--- src/rtl/load_unit.sv ---
// load_unit: MEM-stage load unit with bus handshake, lane alignment and extension.
// Define MISALIGN_SPLIT_EN to service misaligned loads (crossing ones in two beats).
module load_unit #(
  parameter int DATA_W = 64,
  parameter int ADDR_W = 64
) (
  input  logic              clk,
  input  logic              rst_n,
  input  logic              req_valid,
  output logic              req_ready,
  input  logic [ADDR_W-1:0] req_addr,
  input  logic [2:0]        req_msize,
  input  logic              req_unsigned,
  output logic              dbus_valid,
  output logic [ADDR_W-1:0] dbus_addr,
  output logic [2:0]        dbus_size,
  input  logic              dbus_ok,
  input  logic [DATA_W-1:0] dbus_data,
  output logic              resp_valid,
  output logic [DATA_W-1:0] resp_data,
  output logic              resp_misalign
);

  localparam int NB  = DATA_W / 8;
  localparam int LNB = $clog2(NB);
  localparam logic [2:0] FULL = 3'(LNB);

  typedef enum logic [1:0] {
    IDLE,
    BEAT0,
`ifdef MISALIGN_SPLIT_EN
    BEAT1,
`endif
    RESP
  } state_t;

  state_t           state;
  logic [LNB-1:0]   off_q;
  logic [2:0]       msz_q;
  logic             uns_q;

  logic [2:0]       in_msz;
  logic [LNB-1:0]   in_off;
`ifdef MISALIGN_SPLIT_EN
  logic             in_cross;
  logic             split_q;
  logic [DATA_W-1:0] beat_buf;
`else
  logic [LNB-1:0]   sz_mask;
  logic             in_mis;
`endif

  // Shift the lane pair down to the byte offset, then sign/zero extend.
  function automatic logic [DATA_W-1:0] extract(
    input logic [2*DATA_W-1:0] cat,
    input logic [LNB-1:0]      off,
    input logic [2:0]          msz,
    input logic                uns
  );
    logic [2*DATA_W-1:0] sh;
    logic [DATA_W-1:0]   r;
    logic [DATA_W-1:0]   tmp;
    logic [DATA_W-1:0]   mask;
    logic                sgn;
    int                  w;
    sh   = cat >> {off, 3'b000};
    r    = sh[DATA_W-1:0];
    w    = 8 << msz;
    tmp  = r >> (w - 1);
    sgn  = (w < DATA_W) ? (~uns & tmp[0]) : 1'b0;
    mask = (w < DATA_W) ? ({DATA_W{1'b1}} << w) : '0;
    return sgn ? (r | mask) : (r & ~mask);
  endfunction

  // Decode the incoming request: clamped size, lane offset, alignment.
  always_comb begin
    in_msz = (req_msize > FULL) ? FULL : req_msize;
    in_off = req_addr[LNB-1:0];
`ifdef MISALIGN_SPLIT_EN
    in_cross = (int'(in_off) + (1 << in_msz)) > NB;
`else
    sz_mask = LNB'((1 << in_msz) - 1);
    in_mis  = |(in_off & sz_mask);
`endif
  end

  // Load sequencer with registered handshake and response outputs.
  always_ff @(posedge clk or negedge rst_n) begin
    if (!rst_n) begin
      state         <= IDLE;
      req_ready     <= 1'b1;
      dbus_valid    <= 1'b0;
      dbus_addr     <= '0;
      dbus_size     <= '0;
      resp_valid    <= 1'b0;
      resp_data     <= '0;
      resp_misalign <= 1'b0;
      off_q         <= '0;
      msz_q         <= '0;
      uns_q         <= 1'b0;
`ifdef MISALIGN_SPLIT_EN
      split_q       <= 1'b0;
      beat_buf      <= '0;
`endif
    end else begin
      unique case (state)
        IDLE: begin
          if (req_valid) begin
            req_ready <= 1'b0;
            off_q     <= in_off;
            msz_q     <= in_msz;
            uns_q     <= req_unsigned;
`ifdef MISALIGN_SPLIT_EN
            state      <= BEAT0;
            dbus_valid <= 1'b1;
            split_q    <= in_cross;
            if (in_cross) begin
              dbus_addr <= {req_addr[ADDR_W-1:LNB], {LNB{1'b0}}};
              dbus_size <= FULL;
            end else begin
              dbus_addr <= req_addr;
              dbus_size <= in_msz;
            end
`else
            if (in_mis) begin
              state         <= RESP;
              resp_valid    <= 1'b1;
              resp_misalign <= 1'b1;
              resp_data     <= '0;
            end else begin
              state      <= BEAT0;
              dbus_valid <= 1'b1;
              dbus_addr  <= req_addr;
              dbus_size  <= in_msz;
            end
`endif
          end
        end
        BEAT0: begin
          if (dbus_ok) begin
`ifdef MISALIGN_SPLIT_EN
            if (split_q) begin
              beat_buf  <= dbus_data;
              dbus_addr <= dbus_addr + ADDR_W'(NB);
              state     <= BEAT1;
            end else begin
              state         <= RESP;
              dbus_valid    <= 1'b0;
              resp_valid    <= 1'b1;
              resp_misalign <= 1'b0;
              resp_data     <= extract({{DATA_W{1'b0}}, dbus_data},
                                       off_q, msz_q, uns_q);
            end
`else
            state         <= RESP;
            dbus_valid    <= 1'b0;
            resp_valid    <= 1'b1;
            resp_misalign <= 1'b0;
            resp_data     <= extract({{DATA_W{1'b0}}, dbus_data},
                                     off_q, msz_q, uns_q);
`endif
          end
        end
`ifdef MISALIGN_SPLIT_EN
        BEAT1: begin
          if (dbus_ok) begin
            state         <= RESP;
            dbus_valid    <= 1'b0;
            resp_valid    <= 1'b1;
            resp_misalign <= 1'b0;
            resp_data     <= extract({dbus_data, beat_buf},
                                     off_q, msz_q, uns_q);
          end
        end
`endif
        RESP: begin
          state         <= IDLE;
          resp_valid    <= 1'b0;
          resp_misalign <= 1'b0;
          req_ready     <= 1'b1;
        end
        default: state <= IDLE;
      endcase
    end
  end

endmodule
--- config.mk ---
export PLATFORM = asap7
export DESIGN_NAME = load_unit
export DESIGN_NICKNAME = d
export VERILOG_FILES = /design/src/rtl/load_unit.sv
export SDC_FILE = /design/constraint.sdc
export NUM_CORES = 1
export LEC_CHECK = 0
export BUFFER_PORTS_ARGS = -buffer_cell BUFx3_ASAP7_75t_R
export CORE_MARGIN = 1
export CORE_UTILIZATION = 59
export CORNER = BC
export CTS_BUF_LIST = BUFx4_ASAP7_75t_R BUFx8_ASAP7_75t_R
export CTS_CLUSTER_DIAMETER = 25
export CTS_CLUSTER_SIZE = 8
export DETAILED_ROUTE_END_ITERATION = 10
export HOLD_SLACK_MARGIN = 6.0
export PLACE_DENSITY = 0.93
export SYNTH_ARGS = -nofsm -noshare
export SYNTH_HDL_FRONTEND = slang
export SYNTH_SLANG_ARGS = --single-unit
--- constraint.sdc ---
# times in ps, capacitances in fF
create_clock -name clk -period 336 [get_ports clk]
set_clock_uncertainty 5 [all_clocks]
set_input_delay 84 -clock clk [delete_from_list [all_inputs] [get_ports clk]]
set_output_delay 84 -clock clk [all_outputs]
set_load 2 [all_outputs]
--- asap7_excerpts/config.mk ---
# Some lines of asap7/config.mk
# A value set with ?= is a default, which the design's own settings replace.
export DONT_USE_CELLS          = *x1p*_ASAP7* *xp*_ASAP7*
export DONT_USE_CELLS          += SDF* ICG*
export IO_PLACER_H             ?= M4
export IO_PLACER_V             ?= M5
export PLACE_DENSITY ?= 0.60
export MIN_ROUTING_LAYER       ?= M2
export MIN_CLK_ROUTING_LAYER   ?= M4
export MAX_ROUTING_LAYER       ?= M7
--- asap7_excerpts/tech.lef ---
# Some lines of asap7/lef/asap7_tech_1x_201209.lef
LAYER M2
  TYPE ROUTING ;
  DIRECTION HORIZONTAL ;
  WIDTH 0.018 ;
  PITCH 0.045 0.036 ;
END M2
LAYER M3
  TYPE ROUTING ;
  DIRECTION VERTICAL ;
  PITCH 0.036 ;
  WIDTH 0.018 ;
END M3
LAYER M4
  TYPE ROUTING ;
  DIRECTION HORIZONTAL ;
  PITCH 0.048 ;
  WIDTH 0.024 ;
END M4
LAYER M5
  TYPE ROUTING ;
  DIRECTION VERTICAL ;
  PITCH 0.048 ;
  WIDTH 0.024 ;
END M5
LAYER M6
  TYPE ROUTING ;
  DIRECTION HORIZONTAL ;
  PITCH 0.064 ;
  WIDTH 0.032 ;
END M6
LAYER M7
  TYPE ROUTING ;
  DIRECTION VERTICAL ;
  PITCH 0.064 ;
  WIDTH 0.032 ;
  TYPE ROUTING ;
  DIRECTION VERTICAL ;
END M7
# Some lines of asap7/lef/asap7sc7p5t_28_R_1x_220121a.lef
SITE asap7sc7p5t
  CLASS CORE ;
  SIZE 0.054 BY 0.270 ;
END asap7sc7p5t
--- asap7_excerpts/setRC.tcl ---
# Some lines of asap7/setRC.tcl
# Resistance in kohm and capacitance in fF, per um of wire. Final timing uses extracted values instead.
set_layer_rc -layer M2 -resistance 4.62311E-02 -capacitance 1.84542E-01
set_layer_rc -layer M3 -resistance 3.63251E-02 -capacitance 1.53955E-01
set_layer_rc -layer M4 -resistance 2.03083E-02 -capacitance 1.89434E-01
set_layer_rc -layer M5 -resistance 1.93005E-02 -capacitance 1.71593E-01
set_layer_rc -layer M6 -resistance 1.18619E-02 -capacitance 1.76146E-01
set_layer_rc -layer M7 -resistance 1.25311E-02 -capacitance 1.47030E-01
set_wire_rc -signal -resistance 3.23151E-02 -capacitance 1.73323E-01
set_wire_rc -clock -resistance 5.13971E-02 -capacitance 1.44549E-01
--- asap7_excerpts/cells.lib ---
/* An excerpt, not the whole library; the values are those that the flow read. It holds, for a
   selection of cell families, the type with the most instances after synthesis (run 1). It also
   covers part of the worst setup path after layout (run 1). Some of that path's arcs have their
   delay table, with only the index points near the path's slews and loads. Where several tables fit
   an arc's edges, the slowest sets its delay; tables that set no delay on this path are left out.
   The other tables are samples, cut to their first index points. Units and nominal conditions, the
   same in each file, are given once. Everything else is left out. */
/* asap7/lib/NLDM/asap7sc7p5t_AO_RVT_FF_nldm_211120.lib.gz */
library (asap7sc7p5t_AO_RVT_FF_nldm_211120) {
  delay_model : table_lookup;
  capacitive_load_unit (1,ff);
  leakage_power_unit : "1pW";
  time_unit : "1ps";
  voltage_unit : "1V";
  input_threshold_pct_fall : 50;
  input_threshold_pct_rise : 50;
  nom_temperature : 0;
  nom_voltage : 0.77;
  output_threshold_pct_fall : 50;
  output_threshold_pct_rise : 50;
  slew_lower_threshold_pct_fall : 10;
  slew_lower_threshold_pct_rise : 10;
  slew_upper_threshold_pct_fall : 90;
  slew_upper_threshold_pct_rise : 90;
  operating_conditions (PVT_0P77V_0C) {
    process : 1;
    temperature : 0;
    voltage : 0.77;
  }
  lu_table_template (delay_template_7x7_x1) {
    variable_1 : input_net_transition;
    variable_2 : total_output_net_capacitance;
  }
  power_lut_template (power_template_7x7_x1) {
    variable_1 : input_transition_time;
    variable_2 : total_output_net_capacitance;
  }
  cell (AO21x1_ASAP7_75t_R) {
    area : 0.08748;
    leakage_power () {
      value : 82.0151;
    }
    pin (Y) {
      direction : output;
      function : "(A1 * A2) + (B)";
      internal_power () {
        related_pin : "B";
        when : "(!A1 * !A2)";
        rise_power (power_template_7x7_x1) {
          index_1 ("5, 10");
          index_2 ("0.72, 1.44, 2.88");
          values ( \
            "0.124563, 0.130423, 0.135505", \
            "0.118582, 0.123404, 0.128664" \
          );
        }
      }
    }
    pin (A1) {
      direction : input;
      capacitance : 0.620008;
      rise_capacitance : 0.620008;
      fall_capacitance : 0.611597;
    }
    pin (A2) {
      direction : input;
      capacitance : 0.634173;
      rise_capacitance : 0.634173;
      fall_capacitance : 0.634001;
    }
    pin (B) {
      direction : input;
      capacitance : 0.634463;
      rise_capacitance : 0.626818;
      fall_capacitance : 0.634463;
    }
  }
  cell (AOI21x1_ASAP7_75t_R) {
    area : 0.11664;
    pin (Y) {
      direction : output;
      function : "(!A1 * !B) + (!A2 * !B)";
      timing () {
        related_pin : "B";
        timing_sense : negative_unate;
        timing_type : combinational;
        when : "(A1 * !A2)";
        cell_rise (delay_template_7x7_x1) {
          index_1 ("5, 10, 20");
          index_2 ("1.44, 2.88");
          values ( \
            "9.47029, 13.229", \
            "10.9626, 14.6989", \
            "13.8547, 17.8818" \
          );
        }
      }
    }
    pin (A1) {
      direction : input;
      capacitance : 1.23979;
      rise_capacitance : 1.22328;
      fall_capacitance : 1.23979;
    }
    pin (A2) {
      direction : input;
      capacitance : 1.08977;
      rise_capacitance : 1.08884;
      fall_capacitance : 1.08977;
    }
    pin (B) {
      direction : input;
      capacitance : 1.24162;
      rise_capacitance : 1.24162;
      fall_capacitance : 1.23913;
    }
  }
}
/* asap7/lib/NLDM/asap7sc7p5t_INVBUF_RVT_FF_nldm_220122.lib.gz */
library (asap7sc7p5t_INVBUF_RVT_FF_nldm_211120) {
  lu_table_template (delay_template_7x7_x1) {
    variable_1 : input_net_transition;
    variable_2 : total_output_net_capacitance;
  }
  cell (BUFx6f_ASAP7_75t_R) {
    area : 0.1458;
    pin (Y) {
      direction : output;
      function : "A";
      timing () {
        related_pin : "A";
        timing_sense : positive_unate;
        timing_type : combinational;
        cell_fall (delay_template_7x7_x1) {
          index_1 ("20, 40");
          index_2 ("46.08, 92.16");
          values ( \
            "34.9128, 53.1437", \
            "39.6808, 57.9089" \
          );
        }
      }
    }
    pin (A) {
      direction : input;
      capacitance : 1.33316;
      rise_capacitance : 1.33316;
      fall_capacitance : 1.32962;
    }
  }
  cell (INVx1_ASAP7_75t_R) {
    area : 0.04374;
    leakage_power () {
      value : 32.6162;
    }
    pin (Y) {
      direction : output;
      function : "!A";
    }
    pin (A) {
      direction : input;
      capacitance : 0.683716;
      rise_capacitance : 0.683678;
      fall_capacitance : 0.683716;
    }
  }
}
/* asap7/lib/NLDM/asap7sc7p5t_SIMPLE_RVT_FF_nldm_211120.lib.gz */
library (asap7sc7p5t_SIMPLE_RVT_FF_nldm_250407) {
  lu_table_template (delay_template_7x7) {
    variable_1 : input_net_transition;
    variable_2 : total_output_net_capacitance;
  }
  cell (AND2x2_ASAP7_75t_R) {
    area : 0.08748;
    cell_leakage_power : 91.3895;
    leakage_power () {
      value : 91.3895;
    }
    pin (Y) {
      direction : output;
      function : "(A * B)";
      timing () {
        related_pin : "A";
        timing_sense : positive_unate;
        timing_type : combinational;
        cell_fall (delay_template_7x7) {
          index_1 ("40, 80, 160");
          index_2 ("1.44, 2.88, 5.76");
          values ( \
            "25.0816, 27.4386, 31.3662", \
            "32.54, 35.0937, 39.1746", \
            "43.3031, 46.1448, 50.5439" \
          );
        }
      }
    }
    pin (A) {
      direction : input;
      capacitance : 0.565527;
      rise_capacitance : 0.565527;
      fall_capacitance : 0.554236;
    }
    pin (B) {
      direction : input;
      capacitance : 0.577011;
      rise_capacitance : 0.576139;
      fall_capacitance : 0.577011;
    }
  }
}
/* asap7/lib/NLDM/asap7sc7p5t_SEQ_RVT_FF_nldm_220123.lib */
library (asap7sc7p5t_SEQ_RVT_FF_nldm_220123) {
  lu_table_template (delay_template_7x7) {
    variable_1 : input_net_transition;
    variable_2 : total_output_net_capacitance;
  }
  power_lut_template (passive_power_template_7x1) {
    variable_1 : input_transition_time;
  }
  cell (DFFASRHQNx1_ASAP7_75t_R) {
    area : 0.37908;
    leakage_power () {
      value : 190.671;
    }
    pin (QN) {
      direction : output;
      function : "IQN";
      timing () {
        related_pin : "CLK";
        timing_sense : non_unate;
        timing_type : rising_edge;
        cell_fall (delay_template_7x7) {
          index_1 ("10, 20");
          index_2 ("5.76, 11.52, 23.04");
          values ( \
            "57.9249, 73.4601, 101.169", \
            "60.73, 76.2625, 103.966" \
          );
        }
      }
    }
    pin (CLK) {
      direction : input;
      capacitance : 0.503152;
      rise_capacitance : 0.503152;
      fall_capacitance : 0.502958;
      internal_power () {
        when : "(!D * !RESETN * !SETN * !QN)";
        rise_power (passive_power_template_7x1) {
          index_1 ("5, 10");
          values ( \
            "0.3345, 0.32966" \
          );
        }
      }
    }
    pin (D) {
      direction : input;
      capacitance : 0.623429;
      rise_capacitance : 0.623429;
      fall_capacitance : 0.620511;
    }
    pin (RESETN) {
      direction : input;
      capacitance : 0.802909;
      rise_capacitance : 0.802909;
      fall_capacitance : 0.800303;
    }
    pin (SETN) {
      direction : input;
      capacitance : 1.16446;
      rise_capacitance : 1.16211;
      fall_capacitance : 1.16446;
    }
    ff (IQN,IQNN) {
      clear : "!SETN";
      clocked_on : "CLK";
      next_state : "!D";
      preset : "!RESETN";
    }
  }
}
* Cells and area after synthesis (run 1), for the excerpt's cell types
** Cells by type
- INVx1 :: number 179, total area 7.829 um^2
- DFFASRHQNx1 :: number 142, total area 53.829 um^2
- AO21x1 :: number 125, total area 10.935 um^2
- AND2x2 :: number 105, total area 9.185 um^2
- AOI21x1 :: number 19, total area 2.216 um^2
- BUFx6f :: number 7, total area 1.021 um^2
- other types (28) :: number 387, total area 39.949 um^2
- total :: number 964, total area 124.965 um^2

* Slew, load and delay along the final worst setup path (run 1)
With extracted wires. A load is pins plus wire; the timer also models wire resistance, so a delay can differ from the table's value at that load.
** Launch
- Kind :: register to register
- Clock arrival at the launching flip-flop :: 59.4 ps
** Arc by arc
- DFFASRHQNx1 :: timing arc CLK to QN, edges rise to fall, input wire delay 0.0 ps, input transition 13.6 ps, fanout 11, load capacitance 11.18 fF, cell delay 72.5 ps
- BUFx3 :: timing arc A to Y, edges fall to fall, input wire delay 0.5 ps, input transition 69.6 ps, fanout 8, load capacitance 8.30 fF, cell delay 32.5 ps
- BUFx6f :: timing arc A to Y, edges fall to fall, input wire delay 2.0 ps, input transition 20.9 ps, fanout 69, load capacitance 57.28 fF, cell delay 23.8 ps
- AND2x2 :: timing arc A to Y, edges fall to fall, input wire delay 34.9 ps, input transition 116.0 ps, fanout 1, load capacitance 1.31 fF, cell delay 37.1 ps
- AOI21x1 :: timing arc B to Y, edges fall to rise, input wire delay 0.1 ps, input transition 10.2 ps, fanout 2, load capacitance 1.52 fF, cell delay 11.2 ps
- INVx1 :: timing arc A to Y, edges rise to fall, input wire delay 0.1 ps, input transition 23.2 ps, fanout 2, load capacitance 2.17 fF, cell delay 12.8 ps
- AO32x1 :: timing arc B2 to Y, edges fall to fall, input wire delay 0.1 ps, input transition 16.5 ps, fanout 1, load capacitance 1.90 fF, cell delay 28.0 ps
- AO32x1 :: timing arc A3 to Y, edges fall to fall, input wire delay 0.4 ps, input transition 15.3 ps, fanout 1, load capacitance 0.73 fF, cell delay 24.3 ps
- AO21x2 :: timing arc B to Y, edges fall to fall, input wire delay 0.1 ps, input transition 9.9 ps, fanout 1, load capacitance 0.88 fF, cell delay 18.3 ps
** At the end point
- Data arrival time :: 358.1 ps
- Required time :: 384.8 ps
- Path slack :: 26.6 ps

==> results of run 1 <==
==> path summary, 6_finish.rpt <==
path / start / endpoint / slack [ps] / cells past startpoint
min in group asynchronous: rst_n / resp_data[36] / 35 / 1
max reg2reg: off_q[0] / resp_data[21] / 27 / 8
max in group asynchronous: rst_n / resp_data[48] / 208 / 2
min: req_addr[6] / dbus_addr[6] / 29 / 2
max: off_q[0] / resp_data[21] / 27 / 8
min reg2reg: req_ready / req_ready / 35 / 1
==> area by class of cell <==
type / count / area [um^2]
clock buffer: 18 / 3.00
clock inverter: 14 / 1.74
fill: 982 / 49.9
inverter: 182 / 8.03
multi-input combinational: 564 / 56.5
sequential: 142 / 53.8
tap: 106 / 3.09
tie: 143 / 6.25
timing repair buffer: 287 / 25.5
==> cells in the mapped netlist (all sizes together) (2+ instances only) <==
cell         n  area share
DFFASRHQN  142        0.43
AND4         8      0.0065
AOI22        8      0.0093
OAI22       14       0.016
AOI21       19       0.018
AO32        42       0.039
OR3         15       0.011
BUF         74       0.052
OA21        32       0.026
INV        182       0.064
AO21       165        0.12
AO22         2      0.0022
AOI211       8       0.011
OAI21        8      0.0075
AO221        6      0.0070
AND3        11      0.0077
OA211       42       0.039
OR2          3      0.0021
NOR2         9      0.0063
NAND2       63       0.044
AND2       107       0.076
==> sequential cells by signal, indices dropped and copies added (netlist names) <==
register	cells
resp_data	64
dbus_valid	1
off_q	3
req_ready	1
resp_misalign	1
state	2
dbus_addr	64
resp_valid	1
msz_q	2
uns_q	1
dbus_size	2
==> stage by stage <==
stage | setup slack (ps) | total power, uW
6_report | 26.6 | 3120
5_1_grt | 34.7 | 3200
4_1_cts | 50.0 | 3110
3_5_place_dp | 47.5 | 2580
3_3_place_gp | 51.1 | 2560
2_1_floorplan | 95.0 | 2140
==> cells by family (layout without fill, tap and decap cells) <==
| group | Yosys count | after routing | synth area share |
|---|---|---|---|
| AO/OA/AOI/OAI | 348 | 348 | 0.299 |
| buffers and inverters | 256 | 501 | 0.116 |
| flip-flops | 142 | 142 | 0.431 |
| other | 2 | 143 | 0.000700 |
| AND/OR/NAND/NOR | 216 | 216 | 0.153 |
==> layer usage <==
metal | routed length, um | part of all wire | vias up
M7 | 0 | 0 | -
M6 | 0 | 0 | 2
M5 | 164 | 0.051 | 2
M4 | 584 | 0.18 | 163
M3 | 1450 | 0.45 | 1180
M2 | 996 | 0.31 | 5533
M1 | - | - | 3810
==> power groups by stage <==
stage               logic (uW)  clock network [uW]  registers (uW)
global placement          1650                   0             907
finish                    1690                 531             899
global route              1740                 552             907
detailed placement        1670                   0             913
floorplan                 1250                   0             892
CTS                       1680                 533             899
==> reports/results.ini, run 1 <==
[placement]
placed_area_um2=153
dp_hpwl_um=2470
dp.cells=1424
port-buffer-count=269
gp_congestion=0.598

[timing]
fin_tns_setup_ps=0
slew_headroom=0.559
grt_setup_unrepaired=false
finalSetupViolCount=0
fin_crit_ps=309
drv_slew=0
tightest_slew_ps=141
hold_viol=0
whs_ps=29.3
fin_crit_sh=0.921
max_freq_mhz=3230

[floorplanning]
die_y_um=16.6
die_w_um=16.6
start_util=0.601
design.die.area_um2=274
num_rows=53
io_pins=271
core_um2=208

[global_routing]
grt_util_m4=0.0432
overflow=0
grt_max_degree=86
grt_pass1_wl_um=4960
top_usage_layer=M2
grt_pass1_vias=9466
m3_usage=0.257
m2_usage=0.342
grtUsageTotal=0.139

[clocking]
cts_buffers=17
htreeDepth=4
clkSinkCount=142
post_cts_resized=0
cts_tree=built
postCtsHoldBufs=0
clk_latency_ps=59
cts_root_buf=BUFx4
postCtsSetupRepairBufs=0
clockBufferDepth=2
clkTransAtPathRegs_ps=15

[job]
max_cap_viol_count=0

[setup_path]
crit_slowest_cell=DFFASRHQNx1
crit_chain=BUFx3 -> BUFx6f -> AND2x2 -> AOI21x1 -> INVx1 -> AO32x1 -> AO32x1 -> AO21x2
cp.required_ps=385
endpoint_kind=register
crit_top_cell=AO32x1
crit_buf_inv=3
critPathTopFamily=compound AO/OA/AOI/OAI gates
max_stage_delay_ps=72
cp_max_fo=69
worst-setup-path-type=reg -> reg
cp.arrival_ps=358
cp-start-kind=register

[power]
power_frac_seq=0.288
p_int_uw=1920
switching_power_uw=1200
combPwrFrac=0.541
clkPwrFrac=0.170
p_per_area_nw_per_um2=19700
sw_frac_of_total=0.385
p_leak_uw=0.0840
ir_drop_uv=5950

[layout]
drive_gt1_frac=0.407
stdcell_count=1456
fin_util=0.760
layout_commonest_cell=BUFx3
diodes=0
nNetsFinal=1473
stdcell_area_um2=158
areaGrowthSynthToFinish_pct=26.4
final_cell_mix=BUFx3 (280), INVx1 (179), DFFASRHQNx1 (142), TIEHIx1 (142), AO21x1 (125)

[status]
status=complete, no violations

[synth]
syn_area_per_cell_um2=0.130
synth_sequential_area_ratio=0.431
syn_inst=964
ys_seq_elements=142
synth_cell_types=34
netlist_area_um2=125
synth_ff_type=DFFASRHQNx1
async_flop_share=1.00
yosys_warnings=1

[route]
drt_iter0_markers=414
drc_errors=0
vias=10700
viasPerCell=7.34
dr.pass1.iters=4
ant_nets=0
wire_per_inst_um=2.20
wl_um=3200

[worst_hold_path]
min_path_type=in -> reg

No activity file was read; power rests on OpenSTA's default activity.
==> run 2: changes to the inputs <==
--- a/config.mk
+++ b/config.mk
@@ -7,14 +7,14 @@
 export LEC_CHECK = 0
 export BUFFER_PORTS_ARGS = -buffer_cell BUFx3_ASAP7_75t_R
 export CORE_MARGIN = 1
-export CORE_UTILIZATION = 59
+export CORE_UTILIZATION = 35
 export CORNER = BC
 export CTS_BUF_LIST = BUFx4_ASAP7_75t_R BUFx8_ASAP7_75t_R
 export CTS_CLUSTER_DIAMETER = 25
 export CTS_CLUSTER_SIZE = 8
 export DETAILED_ROUTE_END_ITERATION = 10
 export HOLD_SLACK_MARGIN = 6.0
-export PLACE_DENSITY = 0.93
+export PLACE_DENSITY = 0.62
 export SYNTH_ARGS = -nofsm -noshare
 export SYNTH_HDL_FRONTEND = slang
 export SYNTH_SLANG_ARGS = --single-unit
==> reports/results.ini, run 2 (same netlist as run 1, synthesis figures left out) <==
[status]
status=complete, no violations

[job]
max_cap_viol_count=0  ; unchanged

[timing]
drv_slew=0  ; unchanged
tightest_slew_ps=117  ; -24.7 ps
fin_crit_sh=0.868  ; -0.0523
max_freq_mhz=3430  ; +6.0%
grt_setup_unrepaired=false
finalSetupViolCount=0  ; unchanged
hold_viol=0  ; unchanged
fin_crit_ps=292  ; -17.6 ps
fin_tns_setup_ps=0  ; unchanged
slew_headroom=0.636  ; +0.0772

[route]
drt_iter0_markers=277  ; -33%
viasPerCell=6.96  ; -5.3%
ant_nets=0  ; unchanged
vias=10400  ; -3.2%
wl_um=3540  ; +11%
dr.pass1.iters=4  ; unchanged
drc_errors=0  ; unchanged
wire_per_inst_um=2.38  ; +8.3%

[setup_path]
r2r_slack_ps=44  ; +18 ps
r2r_cells=6  ; -2
worst-setup-path-type=reg -> reg
cp.required_ps=376  ; -9 ps
cp.arrival_ps=332  ; -26 ps
rr_endpoint=resp_data[62]
cp-start-kind=register
endpoint_kind=register
r2r-start=off_q[1]
cp_max_fo=33  ; -52%

[layout]
drive_gt1_frac=0.407  ; unchanged
largestRegisters=dbus_addr: 64 flops, resp_data: 64 flops, off_q: 3 flops
nNetsFinal=1473  ; unchanged
areaGrowthSynthToFinish_pct=28.3
multi_input_area_um2=56.5  ; unchanged
seq_area_um2=53.8  ; unchanged
diodes=0  ; unchanged
layout_commonest_cell=BUFx3
final_cell_mix=BUFx3 (277), INVx1 (179), DFFASRHQNx1 (142), TIEHIx1 (142), AO21x1 (125)
n_fill_cell=1837  ; +87%

[clocking]
postCtsSetupRepairBufs=0  ; unchanged
htreeDepth=4  ; unchanged
clkSinkCount=142  ; unchanged
clk_latency_ps=59  ; about the same
cts_buffers=17  ; unchanged
clkTransAtPathRegs_ps=14  ; about the same
cts_root_buf=BUFx4
postCtsHoldBufs=0  ; unchanged
post_cts_resized=0  ; unchanged
cts_tree=built
clockBufferDepth=2  ; unchanged

[global_routing]
grtUsageTotal=0.0957  ; -0.0435
grt_pass1_wl_um=5180  ; +4.4%
grt_pass1_vias=9061  ; -4.3%
overflow=0  ; unchanged
grt_max_degree=75  ; -13%

[placement]
port-buffer-count=269  ; unchanged
dp_hpwl_um=2720  ; +10%
gp_congestion=0.575  ; -3.8%

[floorplanning]
start_util=0.356  ; -0.245
die_y_um=20.9  ; +26%
core_um2=351  ; +69%
num_rows=69  ; +30%
die_w_um=20.9  ; +26%
io_pins=271  ; unchanged
design.die.area_um2=437  ; +59%

[power]
p_per_area_nw_per_um2=19700  ; -0.27%
p_leak_uw=0.0846  ; +0.71%
ir_drop_uv=5630  ; -5.4%
power_uw=3150  ; +1.2%

[worst_hold_path]
min_path_type=in -> async

==> run 2: changes by cell type in the layout (fill, tap and decap cells not counted), sizes merged <==
cell,delta
INV,-5
CKINVDC,+5
==> run 2: stage by stage <==
stage / hold slack (ps) / area [um^2] / std cells / setup slack, ps / util
2_1_floorplan: 32.0 / 131 / 1105 / 95.0 / -
3_3_place_gp: 33.6 / 154 / 1456 / 51.7 / 0.440
3_5_place_dp: 33.8 / 154 / 1456 / 49.4 / 0.440
4_1_cts: 18.5 / 160 / 1488 / 48.7 / 0.457
5_1_grt: 15.1 / 160 / 1488 / 36.3 / 0.457
6_report: 19.1 / 160 / 1488 / 44.2 / 0.457
==> run 2: worst max-delay path by stage <==
| stage | slack [ps] | cells past startpoint | from | endpoint |
|---|---|---|---|---|
| 6_report | 44 | 6 | off_q[1] | resp_data[62] |
| 5_1_grt | 36 | 6 | off_q[1] | resp_data[31] |
| 4_1_cts | 49 | 6 | off_q[1] | resp_data[31] |
| 3_5_place_dp | 49 | 7 | dbus_ok | resp_data[7] |
| 3_3_place_gp | 52 | 7 | off_q[0] | resp_data[31] |
| 2_1_floorplan | 95 | 8 | req_addr[1] | resp_data[36] |
==> run 2: layout make-up <==
type / instances / area share
sequential: 142 / 0.336
tie: 143 / 0.0390
multi-input combinational: 564 / 0.352
timing repair buffer: 287 / 0.160
inverter: 182 / 0.0501
clock inverter: 14 / 0.0180
tap: 138 / 0.0251
clock buffer: 18 / 0.0192
==> run 2: metal layers <==
metal | vias to the layer above | wire length, um | global-route usage
M1 | 3810 | - | -
M2 | 5660 | 1380 | 0.232
M3 | 714 | 1560 | 0.173
M4 | 166 | 413 | 0.0344
M5 | 0 | 186 | 0.0331
M6 | 0 | 0 | 0
M7 | - | 0 | 0
==> run 2: critical path, stage by stage, from the launching register on <==
cell         delay (ps)
DFFASRHQNx1          71
INVx4                30
AND2x2               28
AO32x1               29
OAI21x1              13
OA211x2              54
AO21x2               28
==> run 2: report_power, final <==
group          switching, uW  leakage [uW]  internal [uW]  total (uW)
registers               85.4        0.0156            811         896
clock network            291       0.00384            270         561
logic                    850        0.0652            847        1700
total                   1230        0.0846           1930        3150
==> run 3: changes to the inputs <==
--- a/config.mk
+++ b/config.mk
@@ -15,6 +15,8 @@
 export DETAILED_ROUTE_END_ITERATION = 10
 export HOLD_SLACK_MARGIN = 6.0
 export PLACE_DENSITY = 0.62
+export REMOVE_ABC_BUFFERS = 1
+export SLEW_MARGIN = 0
 export SYNTH_ARGS = -nofsm -noshare
 export SYNTH_HDL_FRONTEND = slang
 export SYNTH_SLANG_ARGS = --single-unit
==> constraint.sdc (replaced) <==
# times in ps, capacitances in fF
create_clock -name clk -period 320 [get_ports clk]
set_clock_uncertainty 5 [all_clocks]
set_input_delay 80 -clock clk [delete_from_list [all_inputs] [get_ports clk]]
set_output_delay 80 -clock clk [all_outputs]
set_load 2 [all_outputs]
==> reports/results.ini, run 3 (same netlist as run 1, synthesis figures left out) <==
[status]
status=complete, no violations

[layout]
stdcell_count=1491  ; +0.20%
multi_input_area_um2=56.5  ; unchanged
largestRegisters=dbus_addr: 64 flops, resp_data: 64 flops, off_q: 3 flops
areaGrowthSynthToFinish_pct=27.5
nNetsFinal=1476  ; +0.20%
diodes=0  ; unchanged
drive_gt1_frac=0.408  ; +0.00132
fin_util=0.454  ; -0.00257
final_cell_mix=BUFx3 (281), INVx1 (179), DFFASRHQNx1 (142), TIEHIx1 (142), AO21x1 (125)
layout_commonest_cell=BUFx3
seq_area_um2=53.8  ; unchanged
n_fill_cell=1868  ; +1.7%

[global_routing]
m2_usage=0.235  ; +0.00326
grtUsageTotal=0.0973  ; +0.00168
top_usage_layer=M2
grt_max_degree=97  ; +29%
overflow=0  ; unchanged
m3_usage=0.178  ; +0.00442
grt_pass1_vias=9071  ; +0.11%
grt_util_m4=0.0399  ; +0.00547
grt_pass1_wl_um=5250  ; +1.4%

[setup_path]
worstSetupStartpoint=off_q[1]
r2r-start=off_q[1]
cp_max_fo=96  ; +190%
worst-setup-path-type=reg -> reg
endpoint_kind=register
cp.required_ps=359  ; -17 ps
cp.arrival_ps=339  ; +7 ps
cp-start-kind=register

[power]
ir_drop_uv=5070  ; -9.8%
power_uw=3290  ; +4.2%
p_leak_uw=0.0847  ; +0.13%
p_per_area_nw_per_um2=20600  ; +4.8%

[route]
route.m3.wl_um=1560  ; about the same
m4_length_um=531  ; +29%
drc_errors=0  ; unchanged
drt_iter0_markers=287  ; +3.6%
vias=10400  ; +0.36%
wl_m2_um=1330  ; -3.5%
ant_nets=0  ; unchanged
wire_per_inst_um=2.39  ; +0.42%
wl_um=3560  ; +0.62%
viasPerCell=6.97  ; +0.16%
dr.pass1.iters=4  ; unchanged

[placement]
dp_hpwl_um=2620  ; -3.8%
gp_congestion=0.569  ; -1.0%
port-buffer-count=269  ; unchanged
dp.cells=1459  ; +0.21%

[clocking]
cts_root_buf=BUFx4
cts_tree=built
clockBufferDepth=2  ; unchanged
htreeDepth=4  ; unchanged
post_cts_resized=0  ; unchanged
clkTransAtPathRegs_ps=16  ; +2 ps
postCtsSetupRepairBufs=0  ; unchanged
postCtsHoldBufs=0  ; unchanged
cts_buffers=17  ; unchanged
clkSinkCount=142  ; unchanged
clk_latency_ps=62  ; +3 ps

[timing]
fin_crit_sh=0.936  ; +0.0674
grt_setup_unrepaired=false
hold_viol=0  ; unchanged
fin_crit_ps=299  ; +7.68 ps
finalSetupViolCount=0  ; unchanged
max_freq_mhz=3340  ; -2.6%
slew_headroom=0.549  ; -0.0865
tightest_slew_ps=144  ; +27.7 ps
drv_slew=0  ; unchanged

[floorplanning]
core_um2=351  ; unchanged
design.die.area_um2=437  ; unchanged
die_y_um=20.9  ; unchanged
die_w_um=20.9  ; unchanged
num_rows=69  ; unchanged
io_pins=271  ; unchanged
start_util=0.356  ; unchanged

[job]
max_cap_viol_count=0  ; unchanged

[worst_hold_path]
min_path_type=in -> async

[run 3: cell count changes in the layout (fill, tap and decap cells not counted)]
cell	delta
BUFx3	+4
INVx5	+4
CKINVDCx5p33	-3
BUFx4	+1
BUFx6f	-1
CKINVDCx6p67	-1
CKINVDCx8	-1
INVx2	-1
INVx3	+1
[run 3: area by class of cell]
| class | instances | area share |
|---|---|---|
| Multi-Input combinational cell | 564 | 0.354 |
| Sequential cell | 142 | 0.338 |
| Timing Repair Buffer | 290 | 0.162 |
| Inverter | 182 | 0.0504 |
| Tie cell | 143 | 0.0392 |
| Tap cell | 138 | 0.0252 |
| Clock buffer | 19 | 0.0199 |
| Clock inverter | 13 | 0.0105 |
[run 3: per-layer routing]
metal	share of wire	up-vias
M1	-	3816
M2	0.37	5633
M3	0.44	814
M4	0.15	124
M5	0.039	0
M6	0	0
M7	0	-
[run 3: worst paths after layout]
kind                                       to  slack [ps]  cells past startpoint
worst max-delay path             resp_data[0]          21                      6
worst min-delay path            dbus_addr[31]          17                      1
worst max register to register   resp_data[0]          21                      6
worst min register to register      req_ready          34                      1
max in group asynchronous        dbus_addr[3]         222                      2
min in group clk                dbus_addr[32]          26                      2
[run 3: report_power, final]
group          switching [uW]  total (uW)  internal, uW
logic                     875        1770           893
registers                88.5         940           851
clock network             295         580           285
[run 3: through the flow]
step	setup slack, ps	cell area (um^2)	hold slack (ps)	setup TNS (ps)
2_1_floorplan	-182	125	32.0	-10696
3_3_place_gp	45.9	155	33.2	0
3_5_place_dp	43.8	155	33.9	0
4_1_cts	46.3	159	13.8	0
5_1_grt	27.7	159	13.1	0
6_report	20.5	159	16.8	0
[run 3: worst max-delay path: stages (launching register included)]
cell and delay (ps):
DFFASRHQNx1 74, BUFx6f 44, OA211x2 61, AO21x1 22
OAI21x1 10, AO21x1 16, OA21x2 15
